**src/rtl/domain_sequencer.sv**
```systemverilog
`default_nettype none
// ============================================================================
// Module      : domain_sequencer
// Description : Power-domain on/off sequencer (start, drain, quiesce, stop).
//               Optional drain timeout enabled by DOMAIN_SEQUENCER_TIMEOUT_EN.
// Revision    : 1.0 - initial release
// ============================================================================
module domain_sequencer #(
   parameter int QUIESCE_CYCLES = 12,
   parameter int DRAIN_TIMEOUT  = 1024
) (
   input  logic clk,
   input  logic async_rst,
   input  logic power_req,
   input  logic domain_init,
   input  logic drain_ack,
   output logic domain_enable,
   output logic drain_req,
   output logic domain_ready,
   output logic domain_off
`ifdef DOMAIN_SEQUENCER_TIMEOUT_EN
   ,
   output logic drain_timeout
`endif
);

   typedef enum logic [2:0] {
      ST_OFF      = 3'd0,
      ST_STARTING = 3'd1,
      ST_ACTIVE   = 3'd2,
      ST_DRAINING = 3'd3,
      ST_STOPPING = 3'd4
   } state_t;

   localparam logic [7:0] C_QUIESCE_LOAD = 8'(QUIESCE_CYCLES - 1);

   state_t     r_state;
   state_t     w_next;
   logic [7:0] r_quiesce;
   logic       w_drain_expire;
   logic       r_domain_enable;
   logic       r_drain_req;
   logic       r_domain_ready;
   logic       r_domain_off;

`ifdef DOMAIN_SEQUENCER_TIMEOUT_EN
   localparam logic [15:0] C_DRAIN_LAST = 16'(DRAIN_TIMEOUT - 1);

   logic [15:0] r_drain_cnt;
   logic        r_drain_timeout;

   // Counter holds (cycles spent draining - 1), so the last allowed cycle matches C_DRAIN_LAST.
   assign w_drain_expire = (r_drain_cnt == C_DRAIN_LAST);

   always_ff @(posedge clk or posedge async_rst) begin
      if (async_rst) begin
         r_drain_cnt     <= '0;
         r_drain_timeout <= 1'b0;
      end else begin
         if (w_next == ST_DRAINING && r_state != ST_DRAINING)
            r_drain_cnt <= '0;
         else if (r_state == ST_DRAINING)
            r_drain_cnt <= r_drain_cnt + 16'd1;

         if (r_state == ST_DRAINING && w_drain_expire && !drain_ack)
            r_drain_timeout <= 1'b1;
         else if (r_state == ST_OFF && power_req)
            r_drain_timeout <= 1'b0;
      end
   end

   assign drain_timeout = r_drain_timeout;
`else
   assign w_drain_expire = 1'b0;
`endif

   always_comb begin
      w_next = r_state;
      case (r_state)
         ST_OFF:      if (power_req) w_next = ST_STARTING;
         ST_STARTING: begin
            if (!power_req)       w_next = ST_STOPPING;
            else if (domain_init) w_next = ST_ACTIVE;
         end
         ST_ACTIVE:   if (!power_req) w_next = ST_DRAINING;
         ST_DRAINING: if (drain_ack || w_drain_expire) w_next = ST_STOPPING;
         ST_STOPPING: if (r_quiesce == 8'd0) w_next = ST_OFF;
         default:     w_next = ST_OFF;
      endcase
   end

   // Outputs are registered from the next-state decode so they line up with the state register.
   always_ff @(posedge clk or posedge async_rst) begin
      if (async_rst) begin
         r_state         <= ST_OFF;
         r_quiesce       <= '0;
         r_domain_enable <= 1'b0;
         r_drain_req     <= 1'b0;
         r_domain_ready  <= 1'b0;
         r_domain_off    <= 1'b1;
      end else begin
         r_state <= w_next;

         if (w_next == ST_STOPPING && r_state != ST_STOPPING)
            r_quiesce <= C_QUIESCE_LOAD;
         else if (r_state == ST_STOPPING && r_quiesce != 8'd0)
            r_quiesce <= r_quiesce - 8'd1;

         r_domain_enable <= (w_next == ST_STARTING) || (w_next == ST_ACTIVE) ||
                            (w_next == ST_DRAINING);
         r_drain_req     <= (w_next == ST_DRAINING);
         r_domain_ready  <= (w_next == ST_ACTIVE);
         r_domain_off    <= (w_next == ST_OFF);
      end
   end

   assign domain_enable = r_domain_enable;
   assign drain_req     = r_drain_req;
   assign domain_ready  = r_domain_ready;
   assign domain_off    = r_domain_off;

endmodule
`default_nettype wire

```
**config.mk**
```make
export PLATFORM = asap7
export DESIGN_NAME = domain_sequencer
export DESIGN_NICKNAME = d
export VERILOG_FILES = /design/src/rtl/domain_sequencer.sv
export SDC_FILE = /design/constraint.sdc
export NUM_CORES = 1
export LEC_CHECK = 0
export BUFFER_PORTS_ARGS = -buffer_cell BUFx2_ASAP7_75t_R
export CORE_ASPECT_RATIO = 1.1
export CORE_UTILIZATION = 57
export CORNER = TC
export DETAILED_ROUTE_END_ITERATION = 7
export HOLD_SLACK_MARGIN = 5.0
export PLACE_DENSITY = 0.88
export SLEW_MARGIN = 20
export SYNTH_ARGS = -nofsm -noshare
export SYNTH_HDL_FRONTEND = slang
export SYNTH_SLANG_ARGS = --single-unit
```
**constraint.sdc**
```tcl
# times in ps, capacitances in fF
create_clock -name clk -period 310 [get_ports clk]
set_clock_uncertainty 5 [all_clocks]
set_input_delay 77.5 -clock clk [delete_from_list [all_inputs] [get_ports clk]]
set_output_delay 77.5 -clock clk [all_outputs]
set_load 2 [all_outputs]
```
Yosys cells after proc, flatten, opt, wreduce, memory -nomap -nowiden
Cells that the tools add are included.

Register bits: 15. Output and inout port bits: 4.

Add/sub/neg operators: 1. Equality and inequality tests: 9. Multiplexer cells: 9. Reductions and logical operators: 9.

Operators by type and width (count): two-way mux 3 bit (6); two-way mux 8 bit (2); one-hot mux 3 bit (5 select lines) (1); == test 3 x 2 -> 1 bit, second input constant (4); zero test 8 bit (1); nonzero test 8 bit (1); subtractor 8 x 1 -> 8 bit, second input constant (1); == test 3 x 1 -> 1 bit, second input constant (2); == test 3 bit, second input constant (2); zero test 3 bit (2); != test 3 bit, second input constant (1); logical AND 1 bit (2); logical OR 1 bit (2); nonzero test 2 bit (1).

Longest topological paths before layout
Gate-level depths: netlist of run 1.

Depth after elaboration: 6. Gate-level depth with buffers: 6. Gate-level depth less buffers: 4.

Worst setup path before layout of run 1
Ideal clock, no wire load.

Path kind: register to register. From: reg r_quiesce[2]. To: reg r_quiesce[2]. Library setup time: 28.0 ps. Arrival time: 227.8 ps. Required time: 277.0 ps. Slack: 49.2 ps. Stages on the path, launching flop included: 6. Clock period less this slack: 260.8 ps. Cell sequence: DFFASRHQNx1 > AND5x2 > AOI211x1 > OR2x2 > BUFx6f > OAI21x1.

Word-level cells in the longest chain between the ends: 6. Elaborated cells between the ends (all ways): 11.

RTL lines: from (decl) (line 39) `logic [7:0] r_quiesce;`; from (signal assigned) (line 107) `r_quiesce <= r_quiesce - 8'd1;`; zero test 8 bit (*) (line 87) `ST_STOPPING: if (r_quiesce == 8'd0) w_next = ST_OFF;`; two-way mux 3 bit (*) (line 87); one-hot mux 3 bit (5 select lines) (*) (line 79) `case (r_state)`; named net w_next[2] (line 38) `state_t w_next;`; == test 3 bit (*) (line 104) `if (w_next == ST_STOPPING && r_state != ST_STOPPING)`; logical AND 1 bit (*) (line 104); two-way mux 8 bit or nonzero test 2 bit (tied branches).

Mark *: on every way through the listed nets, which the timed path passes. The rest lies on a longest branch. The select of a mux whose other input is x is not followed. A chain may end at the register's enable or synchronous reset.

Worst setup path after layout of run 1
From: reg r_quiesce[1]. To: reg r_quiesce[2].

Word-level cells in the longest chain between the ends: 6. Elaborated cells between the ends (all ways): 11.

RTL lines (line): zero test 8 bit (87); two-way mux 3 bit (87); one-hot mux 3 bit (5 select lines) (79); == test 3 bit (104); logical AND 1 bit (104); two-way mux 8 bit or nonzero test 2 bit (tied branches).

Parallel ways exist; a longest one is shown, timed or not. The select of a mux whose other input is x is not followed.

==> key figures, run 1 <==
Yosys
  • Most common cell in the synthesized netlist: INVx1
  • Synth Register Bits: 15
  • XOR/XNOR share of the synthesized area: 0%
  • Post-synthesis simple-gate area fraction: 21.3%
  • Compound-Gate Fraction of Synth Area: 22.0%
  • Mapped Cells: 86
  • Synth cell types: 24
  • Post-synth ARST share: 100%
  • Top-area cell type share of the netlist area: 47.4%
  • Leading cell types by count after synthesis: INVx1 (18), DFFASRHQNx1 (15), OA21x2 (9)
  • Mean post-synth cell area: 0.140 um2
  • Synthesized area: 12.0 um2
  • Largest area contributor in the synthesized netlist: DFFASRHQNx1
  • YS warnings: 1
  • Synth top area cells: DFFASRHQNx1 (47%), OA21x2 (7.7%), INVx1 (6.6%)
  • Main combinational cell family by area after synthesis: compound AO/OA/AOI/OAI gates
  • Dominant synthesized flop cell: DFFASRHQNx1
  • Sequential share of the synthesized area: 47.4%
  • Area share of fa/ha/maj cells after synthesis: 0%

Setup path
  • Largest delay share family, worst path: simple AND/OR/NAND/NOR gates
  • Critical Path RT: 329 ps
  • Worst Setup End Kind: flip-flop
  • Startpoint types: flip-flop
  • Crit-path cells: AND5x2 -> AOI211x1 -> OR2x2 -> OAI21x1
  • Crit-path max FO: 6
  • CP max-delay cell: DFFASRHQNx1
  • CP Data Arrival Time: 283 ps
  • Crit Path Class: flip-flop to flip-flop
  • CP bufs+invs: 0
  • Max stage delay on crit path: 82 ps

CTS
  • CTS Root Cell: BUFx2
  • Post-cts sizing count: 0
  • Number of post-CTS setup repair buffers: 0
  • TritonCTS clock tree: built
  • Worst-path clk slew: 28 ps
  • H-tree levels: 1
  • CTS buffer count: 3
  • CTS Hold Buffers Added: 0
  • Clk Latency, worst-skew pair: 43 ps
  • Clock sink count: 15
  • Maximum root-to-sink buffer count: 2

Timing
  • Achievable Freq: 3790 MHz
  • Worst Max-Slew Pin Slew: 127 ps
  • Final worst setup slack: 45.9 ps
  • Worst slew margin: 60.2%
  • Final setup violation count: 0
  • Max-slew violation count: 0
  • Endpoints failing hold: 0
  • Final worst-path cycle share: 85.2%
  • Final min period: 264 ps
  • Setup TNS: 0 ps
  • Unrepaired setup endpoints after global routing: no
  • Min Hold Slack: 53.9 ps

Pwr
  • Share of power burned in registers: 40.4%
  • Clock Power Share: 17.3%
  • Lkg Pwr: 9.30 nW
  • Cell Pwr Density: 17,000 nW/um2
  • VDD IR max: 5070 uV
  • Psw: 98.4 uW
  • Comb pwr share: 42.3%
  • Sw Ratio: 40.5%
  • Int Pwr: 145 uW

Outcome
  • Outcome: finished clean

Route
  • Via count: 815
  • Initial DRC count: 14
  • WL final: 183 um
  • Post-DR wirelength/cell: 1.28 um
  • Post-route ant nets: 0
  • Vias per std cell: 5.70
  • Detailed-route DRC error count: 0
  • DRT Pass-1 Iters: 2

Flow run
  • Total of max-cap violations: 0

Floorplan
  • Die Area: 43.4 um2
  • Core area: 19.8 um2
  • Chip width: 6.37 um
  • FP Rows: 17
  • Io pins: 9
  • Die Ht: 6.81 um
  • Starting Density: 60.5%

Final layout
  • Fin util: 72.2%
  • Fillcell total: 102
  • Area Growth Syn to Fin: 19.3%
  • Fin area: 14.3 um2
  • Diodes inserted: 0
  • Fraction of layout cells with a size suffix above 1: 29.4%
  • Final Net Count: 115

GRT
  • Vias in the first global route: 823
  • Largest net degree at the start of global routing: 16
  • First-pass GRT wire length: 320 um
  • Grt ovf: 0
  • Tot GR Track Use: 5.75%

Worst hold path
  • Path category of the worst min-delay check: primary input to async pin

Placed design
  • Port Buf Inserts: 8
  • Post-DP HPWL: 148 um
  • Placed inst area: 13.9 um2
  • Pre-CTS worst setup slack: 45.9 ps
  • GP Congestion: 0.521
==> cells by family after synthesis <==
logic type             Yosys count
buffers and inverters           21
and+or+nand+nor                 26
other                            1
AOI/OAI and AO/OA               23
DFF                             15
==> through the flow <==
| step | cells | total power, mW |
|---|---|---|
| final | 143 | 0.243 |
| after global routing | 143 | 0.252 |
| after CTS | 143 | 0.243 |
| after detailed placement | 139 | 0.202 |
| after global placement | 139 | 0.199 |
| after floorplan | 100 | 0.193 |
==> power by group through the flow <==
| stage | Combinational [mW] | Clock, mW | Sequential (mW) |
|---|---|---|---|
| after floorplan | 0.104 | 0 | 0.0890 |
| after global placement | 0.100 | 0 | 0.0985 |
| after detailed placement | 0.102 | 0 | 0.0997 |
| after CTS | 0.102 | 0.0420 | 0.0981 |
| after global routing | 0.108 | 0.0436 | 0.100 |
| final | 0.103 | 0.0421 | 0.0982 |
==> path summary, 6_finish.rpt <==
kind / start / end / slack (ps) / cells after the start
max in group asynchronous: async_rst / domain_off$_DFF_PP1_ / 187 / 2
hold / removal: async_rst / r_state[2]$_DFF_PP0_ / 54 / 2
hold reg to reg: r_quiesce[5]$_DFFE_PP0P_ / r_quiesce[5]$_DFFE_PP0P_ / 56 / 1
min in group clk: r_quiesce[5]$_DFFE_PP0P_ / r_quiesce[5]$_DFFE_PP0P_ / 56 / 1
setup / recovery: r_quiesce[1]$_DFFE_PP0P_ / r_quiesce[2]$_DFFE_PP0P_ / 46 / 4
setup reg to reg: r_quiesce[1]$_DFFE_PP0P_ / r_quiesce[2]$_DFFE_PP0P_ / 46 / 4
==> placed cells by master, fill, tap and decap left out, types with 3 or more instances in the layout <==
master,instances
OA21x2,9
INVx1,18
DFFASRHQNx1,15
NAND2x1,4
OAI21x1,4
BUFx2,11
AND3x1,6
AOI21x1,3
OR3x1,3
AND2x2,5
TIEHIx1,15
==> registers in the layout (all words and copies together), names as in the netlist <==
| name | count |
|---|---|
| drain_req | 1 |
| r_state | 3 |
| domain_enable | 1 |
| domain_off | 1 |
| r_quiesce | 8 |
| domain_ready | 1 |
==> per-layer routing <==
metal / global-route usage, % / share of wire (%) / wire length [um]
M5: 1.88 / 2.7 / 5
M2: 10.6 / 33 / 60
M7: 0 / 0 / 0
M3: 13.9 / 56 / 103
M6: 0 / 0 / 0
M4: 1.53 / 7.7 / 14
==> layout make-up <==
type	count	area, um2	share of cell area (%)
Inverter	18	0.787	5.50
Timing Repair Buffer	8	0.583	4.07
Multi-Input combinational cell	49	5.19	36.3
Tap cell	34	0.991	6.92
Tie cell	15	0.656	4.58
Clock buffer	4	0.423	2.95
Sequential cell	15	5.69	39.7
Power figures use the tool's default switching activity.
==> run 2: changes to the inputs <==
--- a/config.mk
+++ b/config.mk
@@ -5,6 +5,7 @@
 export SDC_FILE = /design/constraint.sdc
 export NUM_CORES = 1
 export LEC_CHECK = 0
+export ABC_AREA = 1
 export BUFFER_PORTS_ARGS = -buffer_cell BUFx2_ASAP7_75t_R
 export CORE_ASPECT_RATIO = 1.1
 export CORE_UTILIZATION = 57
==> run 2 against run 1 <==
Net effect: power shrank 66%; synthesized cell count grew 4.7%; die area grew 4.2%; setup slack gained 22 ps; cell count grew 5.6%; area after synthesis grew 6.1%; critical path depth grew 1; first-iteration DRC count shrank 86%; non-clock buffer count is the same; worst hold slack lost 0.16 ps; fmax grew 9.0%; highest routed layer unchanged; cell area grew 6.9%.
==> key figures, run 2 <==
Outcome
  • Outcome: finished clean

GRT
  • Tot GR Track Use: 5.40% (-0.35 points)
  • Grt ovf: 0 (unchanged)
  • First-pass GRT wire length: 305 um (-4.7%)
  • Largest net degree at the start of global routing: 16 (unchanged)
  • Vias in the first global route: 742 (-9.8%)

Timing
  • Final setup violation count: 0 (unchanged)
  • Worst slew margin: 59.9% (-0.31 points)
  • Max-slew violation count: 0 (unchanged)
  • Worst Max-Slew Pin Slew: 128 ps (+0.998 ps)
  • Achievable Freq: 4130 MHz (+9.0%)
  • Setup TNS: 0 ps (unchanged)
  • Final worst setup slack: 67.6 ps (+21.7 ps)
  • Final min period: 242 ps (-21.7 ps)
  • Endpoints failing hold: 0 (unchanged)
  • Final worst-path cycle share: 78.2% (-7.0 points)
  • Min Hold Slack: 53.7 ps (-0.165 ps)
  • Unrepaired setup endpoints after global routing: no

Final layout
  • Fin util: 71.1% (-1.1 points)
  • Max reg flops: 8 (unchanged)
  • Area Growth Syn to Fin: 20.3%
  • Fin area: 15.3 um2 (+6.9%)
  • Most frequent cells in the layout: INVx1 (17), NOR2x1 (15), DFFASRHQNx1 (15), TIEHIx1 (15), BUFx2 (11)
  • Regs by FF count: r_quiesce (8), r_state (3)
  • Biggest register: r_quiesce
  • Fraction of layout cells with a size suffix above 1: 23.5% (-5.9 points)
  • Final Net Count: 121 (+5.2%)
  • Commonest non-fill, non-tap cell in the layout: INVx1
  • Diodes inserted: 0 (unchanged)

Setup path
  • Crit-path max FO: 5 (-1)
  • R2R cell count: 5 (+1)
  • Crit Path Class: flip-flop to flip-flop
  • CP Data Arrival Time: 260 ps (-23 ps)
  • Worst Setup End Kind: flip-flop
  • Startpoint types: flip-flop
  • Critical Path RT: 328 ps (about the same)

Route
  • Via count: 766 (-6.0%)
  • M3 WL: 88 um (-15%)
  • Post-DR wirelength/cell: 1.15 um (-10%)
  • Initial DRC count: 2 (-12)
  • DRT Pass-1 Iters: 2 (unchanged)
  • Post-route ant nets: 0 (unchanged)
  • Detailed-route DRC error count: 0 (unchanged)
  • M4 wire len: 18 um (+29%)
  • Vias per std cell: 5.07 (-11%)
  • WL final: 173 um (-5.5%)
  • M2 WL: 59 um (-1.7%)

Worst hold path
  • Path category of the worst min-delay check: primary input to async pin

Yosys
  • Leading cell types by count after synthesis: INVx1 (17), DFFASRHQNx1 (15), NOR2x1 (15)
  • Largest area contributor in the synthesized netlist: DFFASRHQNx1
  • Top-area cell type share of the netlist area: 44.7% (-2.7 points)
  • Synth top area cells: DFFASRHQNx1 (45%), NOR2x1 (10%), NAND2x1 (6.9%)
  • Synth cell types: 20 (-17%)
  • Mapped Cells: 90 (+4.7%)
  • Sequential share of the synthesized area: 44.7% (-2.7 points)
  • Dominant synthesized flop cell: DFFASRHQNx1
  • Most common cell in the synthesized netlist: INVx1
  • Synth Register Bits: 15 (unchanged)
  • Mean post-synth cell area: 0.141 um2 (+1.4%)
  • Post-synth ARST share: 100% (unchanged)
  • Synthesized area: 12.7 um2 (+6.1%)
  • YS warnings: 1 (unchanged)

Placed design
  • Pre-CTS worst setup slack: 68.6 ps (+22.7 ps)
  • Port Buf Inserts: 8 (unchanged)
  • Placed inst area: 14.9 um2 (+7.1%)
  • Post-DP HPWL: 140 um (-4.9%)
  • GP Congestion: 0.523 (+0.33%)

Flow run
  • Total of max-cap violations: 0 (unchanged)

Floorplan
  • Starting Density: 59.1% (-1.4 points)
  • Io pins: 9 (unchanged)
  • Die Ht: 6.96 um (+2.1%)
  • FP Rows: 18 (+1)
  • Core area: 21.5 um2 (+8.5%)
  • Die Area: 45.2 um2 (+4.2%)
  • Chip width: 6.51 um (+2.1%)

CTS
  • CTS buffer count: 3 (unchanged)
  • H-tree levels: 1 (unchanged)
  • CTS Hold Buffers Added: 0 (unchanged)
  • Clock sink count: 15 (unchanged)
  • Clk Latency, worst-skew pair: 44 ps (about the same)
  • Maximum root-to-sink buffer count: 2 (unchanged)
  • Post-cts sizing count: 0 (unchanged)
  • CTS Root Cell: BUFx2
  • Number of post-CTS setup repair buffers: 0 (unchanged)
  • Worst-path clk slew: 28 ps (about the same)
  • TritonCTS clock tree: built

Pwr
  • Lkg Pwr: 11.7 nW (+26%)
  • Cell Pwr Density: 5360 nW/um2 (-68%)
  • VDD IR max: 2090 uV (-59%)
==> run 2: worst max-delay path, stage by stage (launching register included) <==
cell and delay (ps):
DFFASRHQNx1 85, NAND2x2 36, NOR2x2 17, NAND2x1 16, OAI21x1 29, NAND2x2 32
==> run 2: worst paths after layout <==
| path | startpoint | endpoint | slack, ps |
|---|---|---|---|
| worst max register to register | r_quiesce[0]$_DFFE_PP0P_ | r_state[2]$_DFF_PP0_ | 68 |
| min in group clk | power_req | domain_enable$_DFF_PP0_ | 60 |
| max in group asynchronous | async_rst | domain_off$_DFF_PP1_ | 186 |
| worst min-delay path | async_rst | r_quiesce[3]$_DFFE_PP0P_ | 54 |
| worst max-delay path | r_quiesce[0]$_DFFE_PP0P_ | r_state[2]$_DFF_PP0_ | 68 |
| worst min register to register | r_quiesce[2]$_DFFE_PP0P_ | r_quiesce[2]$_DFFE_PP0P_ | 62 |
==> run 2: power by group <==
group | switching [mW] | total (mW) | internal [mW]
clock | 0.0188 | 0.0422 | 0.0234
combinational | 0.00326 | 0.00409 | 0.000813
sequential | 0 | 0.0358 | 0.0358
==> run 2: final cells by class <==
| type | instances | area (um2) |
|---|---|---|
| clock buffers | 4 | 0.423 |
| fillers | 114 | 6.21 |
| inverters | 17 | 0.744 |
| multi-input cells | 56 | 6.17 |
| flip-flops and latches | 15 | 5.69 |
| well taps | 36 | 1.05 |
| tie cells | 15 | 0.656 |
| repair buffers | 8 | 0.583 |
==> run 2: kinds of logic after synthesis <==
family	Yosys count	synth area share (%)
AO/OA/AOI/OAI	13	11.6
XOR/XNOR	5	6.30
buffers and inverters	18	6.53
flip-flops	15	44.7
other	1	0.344
AND/OR/NAND/NOR	38	30.6
==> run 2: through the flow <==
step / total power, mW / std cells
after global routing: 0.0855 / 151
after global placement: 0.0410 / 147
final: 0.0821 / 151
after CTS: 0.0826 / 151
after floorplan: 0.0396 / 104
after detailed placement: 0.0410 / 147
==> run 2: layer usage <==
metal	vias up	part of all wire [%]	GRT usage, %
M2	415	34	10.7
M6	0	0	0
M1	304	-	-
M5	0	4.0	2.89
M4	9	10	1.69
M3	38	51	11.2
M7	-	0	0
==> run 3: changes to the inputs <==
--- a/config.mk
+++ b/config.mk
@@ -5,7 +5,7 @@
 export SDC_FILE = /design/constraint.sdc
 export NUM_CORES = 1
 export LEC_CHECK = 0
-export ABC_AREA = 1
+export ABC_AREA = 0
 export BUFFER_PORTS_ARGS = -buffer_cell BUFx2_ASAP7_75t_R
 export CORE_ASPECT_RATIO = 1.1
 export CORE_UTILIZATION = 57
==> constraint.sdc (replaced) <==
# times in ps, capacitances in fF
create_clock -name clk -period 250 [get_ports clk]
set_clock_uncertainty 5 [all_clocks]
set_input_delay 62.5 -clock clk [delete_from_list [all_inputs] [get_ports clk]]
set_output_delay 62.5 -clock clk [all_outputs]
set_load 2 [all_outputs]
==> run 3 against run 2 <==
Net effect: critical path type unchanged; count of clock-buffer cells in the layout stayed put; cell count rose by 0.66%; largest cell class is now flip-flops and latches; utilization rose by 4.7 points; first-iteration DRC count rose to 7.0 times the previous value.
==> key figures, run 3 (synthesis gave the netlist of run 1 again) <==
Outcome
  • Outcome: finished clean

CTS
  • Worst-path clk slew: 26 ps (-2 ps)
  • CTS Root Cell: BUFx2
  • CTS Hold Buffers Added: 0 (unchanged)
  • Clk Latency, worst-skew pair: 43 ps (about the same)
  • TritonCTS clock tree: built
  • Maximum root-to-sink buffer count: 2 (unchanged)
  • CTS buffer count: 3 (unchanged)
  • Clock sink count: 15 (unchanged)
  • H-tree levels: 1 (unchanged)

Final layout
  • Seq. cell area: 5.69 um2 (unchanged)
  • Multi-input gate area: 5.21 um2 (-16%)
  • Biggest register: r_quiesce
  • Commonest non-fill, non-tap cell in the layout: INVx1
  • Regs by FF count: r_quiesce (8), r_state (3)
  • Final Instance Count excl. Fillers: 152 (+0.66%)
  • Fillcell total: 107 (-6.1%)
  • Most frequent cells in the layout: INVx1 (18), DFFASRHQNx1 (15), TIEHIx1 (15), BUFx2 (12), OA21x2 (9)
  • Fin area: 15.0 um2 (-1.7%)
  • Fraction of layout cells with a size suffix above 1: 35.6% (+12 points)
  • Area Growth Syn to Fin: 25.4%
  • Final Net Count: 124 (+2.5%)
  • Max reg flops: 8 (unchanged)
  • Diodes inserted: 0 (unchanged)

Route
  • Post-DR wirelength/cell: 1.32 um (+15%)
  • Vias per std cell: 5.51 (+8.7%)
  • Via count: 838 (+9.4%)
  • DRT Pass-1 Iters: 2 (unchanged)
  • Post-route ant nets: 0 (unchanged)
  • Initial DRC count: 14 (+12)
  • M3 WL: 111 um (+26%)
  • M2 WL: 64 um (+8.5%)
  • M4 wire len: 14 um (-22%)
  • Detailed-route DRC error count: 0 (unchanged)
  • WL final: 201 um (+16%)

Pwr
  • Comb pwr share: 53.7% (+49 points)
  • Share of power burned in registers: 34.3% (-9.3 points)
  • Clock Power Share: 11.9% (-40 points)
  • Sw Ratio: 40.5% (+14 points)
  • Cell Pwr Density: 21,000 nW/um2 (+290%)
  • VDD IR max: 5520 uV (+160%)
  • Int Pwr: 188 uW (+210%)
  • Lkg Pwr: 10.5 nW (-11%)
  • Psw: 128 uW (+480%)

Timing
  • Endpoints failing hold: 0 (unchanged)
  • Worst slew margin: 81.0% (+21 points)
  • Max-slew violation count: 0 (unchanged)
  • Final worst-path cycle share: 97.1% (+19 points)
  • Final min period: 243 ps (+0.324 ps)
  • Worst Max-Slew Pin Slew: 60.7 ps (-67.5 ps)
  • Achievable Freq: 4120 MHz (-0.13%)
  • Final setup violation count: 0 (unchanged)
  • Unrepaired setup endpoints after global routing: no

Setup path
  • Critical Path RT: 274 ps (-54 ps)
  • CP max-delay cell: DFFASRHQNx1
  • Startpoint types: flip-flop
  • Crit-path max FO: 4 (-1)
  • Crit-path cells: AND5x2 -> AND5x1 -> AND3x1 -> OA21x2
  • CP Data Arrival Time: 267 ps (+6 ps)
  • Max stage delay on crit path: 75 ps (-10 ps)
  • Crit Path Class: flip-flop to flip-flop
  • Worst Setup End Kind: flip-flop

GRT
  • First-pass GRT wire length: 344 um (+13%)
  • Tot GR Track Use: 6.49% (+1.1 points)
  • Largest net degree at the start of global routing: 10 (-6)
  • Grt ovf: 0 (unchanged)
  • Vias in the first global route: 817 (+10%)

Placed design
  • Post-DP HPWL: 162 um (+16%)
  • Cells after DPL: 148 (+0.68%)
  • GP Congestion: 0.523 (unchanged)
  • Placed inst area: 14.7 um2 (-0.98%)
  • Port Buf Inserts: 8 (unchanged)

Floorplan
  • Die Ht: 6.81 um (-2.1%)
  • Io pins: 9 (unchanged)
  • Starting Density: 60.5% (+1.4 points)
  • Core area: 19.8 um2 (-7.9%)
  • Chip width: 6.37 um (-2.0%)
  • Die Area: 43.4 um2 (-4.1%)
  • FP Rows: 17 (-1)

Worst hold path
  • Path category of the worst min-delay check: primary input to async pin

Flow run
  • Total of max-cap violations: 0 (unchanged)
[run 3: worst max-delay path: cells and delay by family (launching register included)]
family	cells	cell delay (ps)
AND/OR/NAND/NOR	3	127
flip-flops	1	75
AO/OA/AOI/OAI	1	21
[run 3: final timing paths]
check	depth (start not counted)	slack, ps	start	endpoint
setup reg to reg	4	7	r_quiesce[3]$_DFFE_PP0P_	r_quiesce[6]$_DFFE_PP0P_
hold reg to reg	1	54	r_quiesce[5]$_DFFE_PP0P_	r_quiesce[5]$_DFFE_PP0P_
min in group clk	4	45	domain_init	r_state[0]$_DFF_PP0_
setup / recovery	4	7	r_quiesce[3]$_DFFE_PP0P_	r_quiesce[6]$_DFFE_PP0P_
max in group asynchronous	3	161	async_rst	r_state[0]$_DFF_PP0_
hold / removal	2	20	async_rst	r_quiesce[2]$_DFFE_PP0P_
[run 3: layer usage]
metal	vias up	track usage [%]	share of wire (%)
M2	451	11.4	32
M3	42	14.8	55
M4	12	2.10	7.0
M1	333	-	-
M7	-	0	0
M6	0	0	0
M5	0	3.46	4.5
[run 3: final cells by class]
| type | count | share of cell area, % |
|---|---|---|
| multi-input combinational | 49 | 34.6 |
| sequential | 15 | 37.8 |
| inverter | 18 | 5.23 |
| tie | 15 | 4.36 |
| tap | 34 | 6.59 |
| clock buffer | 4 | 1.94 |
| timing repair buffer | 17 | 9.50 |
[run 3: stage by stage]
stage | power, mW | setup WS (ps) | utilization (%) | hold WS, ps | TNS, ps
global route | 0.328 | 1.89 | 75.9 | 17.7 | 0
CTS | 0.315 | 7.04 | 75.8 | 19.5 | 0
finish | 0.315 | 7.30 | 75.9 | 20.0 | 0
floorplan | 0.239 | -8.05 | - | 52.7 | -8.78
global placement | 0.273 | 14.1 | 74.3 | 54.9 | 0
detailed placement | 0.277 | 11.0 | 74.3 | 54.5 | 0
[run 3: repair_timing]
item / CTS / global route
hold endpoints to repair: 0 / 0
setup endpoints to repair: 0 / 1
setup buffers: 0 / 0
gates resized for setup: 0 / 1
[run 3: power groups by stage]
stage / registers (mW) / logic [mW] / clock network (mW)
after CTS: 0.108 / 0.168 / 0.0387
final: 0.108 / 0.169 / 0.0377
after global routing: 0.110 / 0.177 / 0.0411
after global placement: 0.110 / 0.163 / 0
after floorplan: 0.110 / 0.129 / 0
after detailed placement: 0.110 / 0.167 / 0
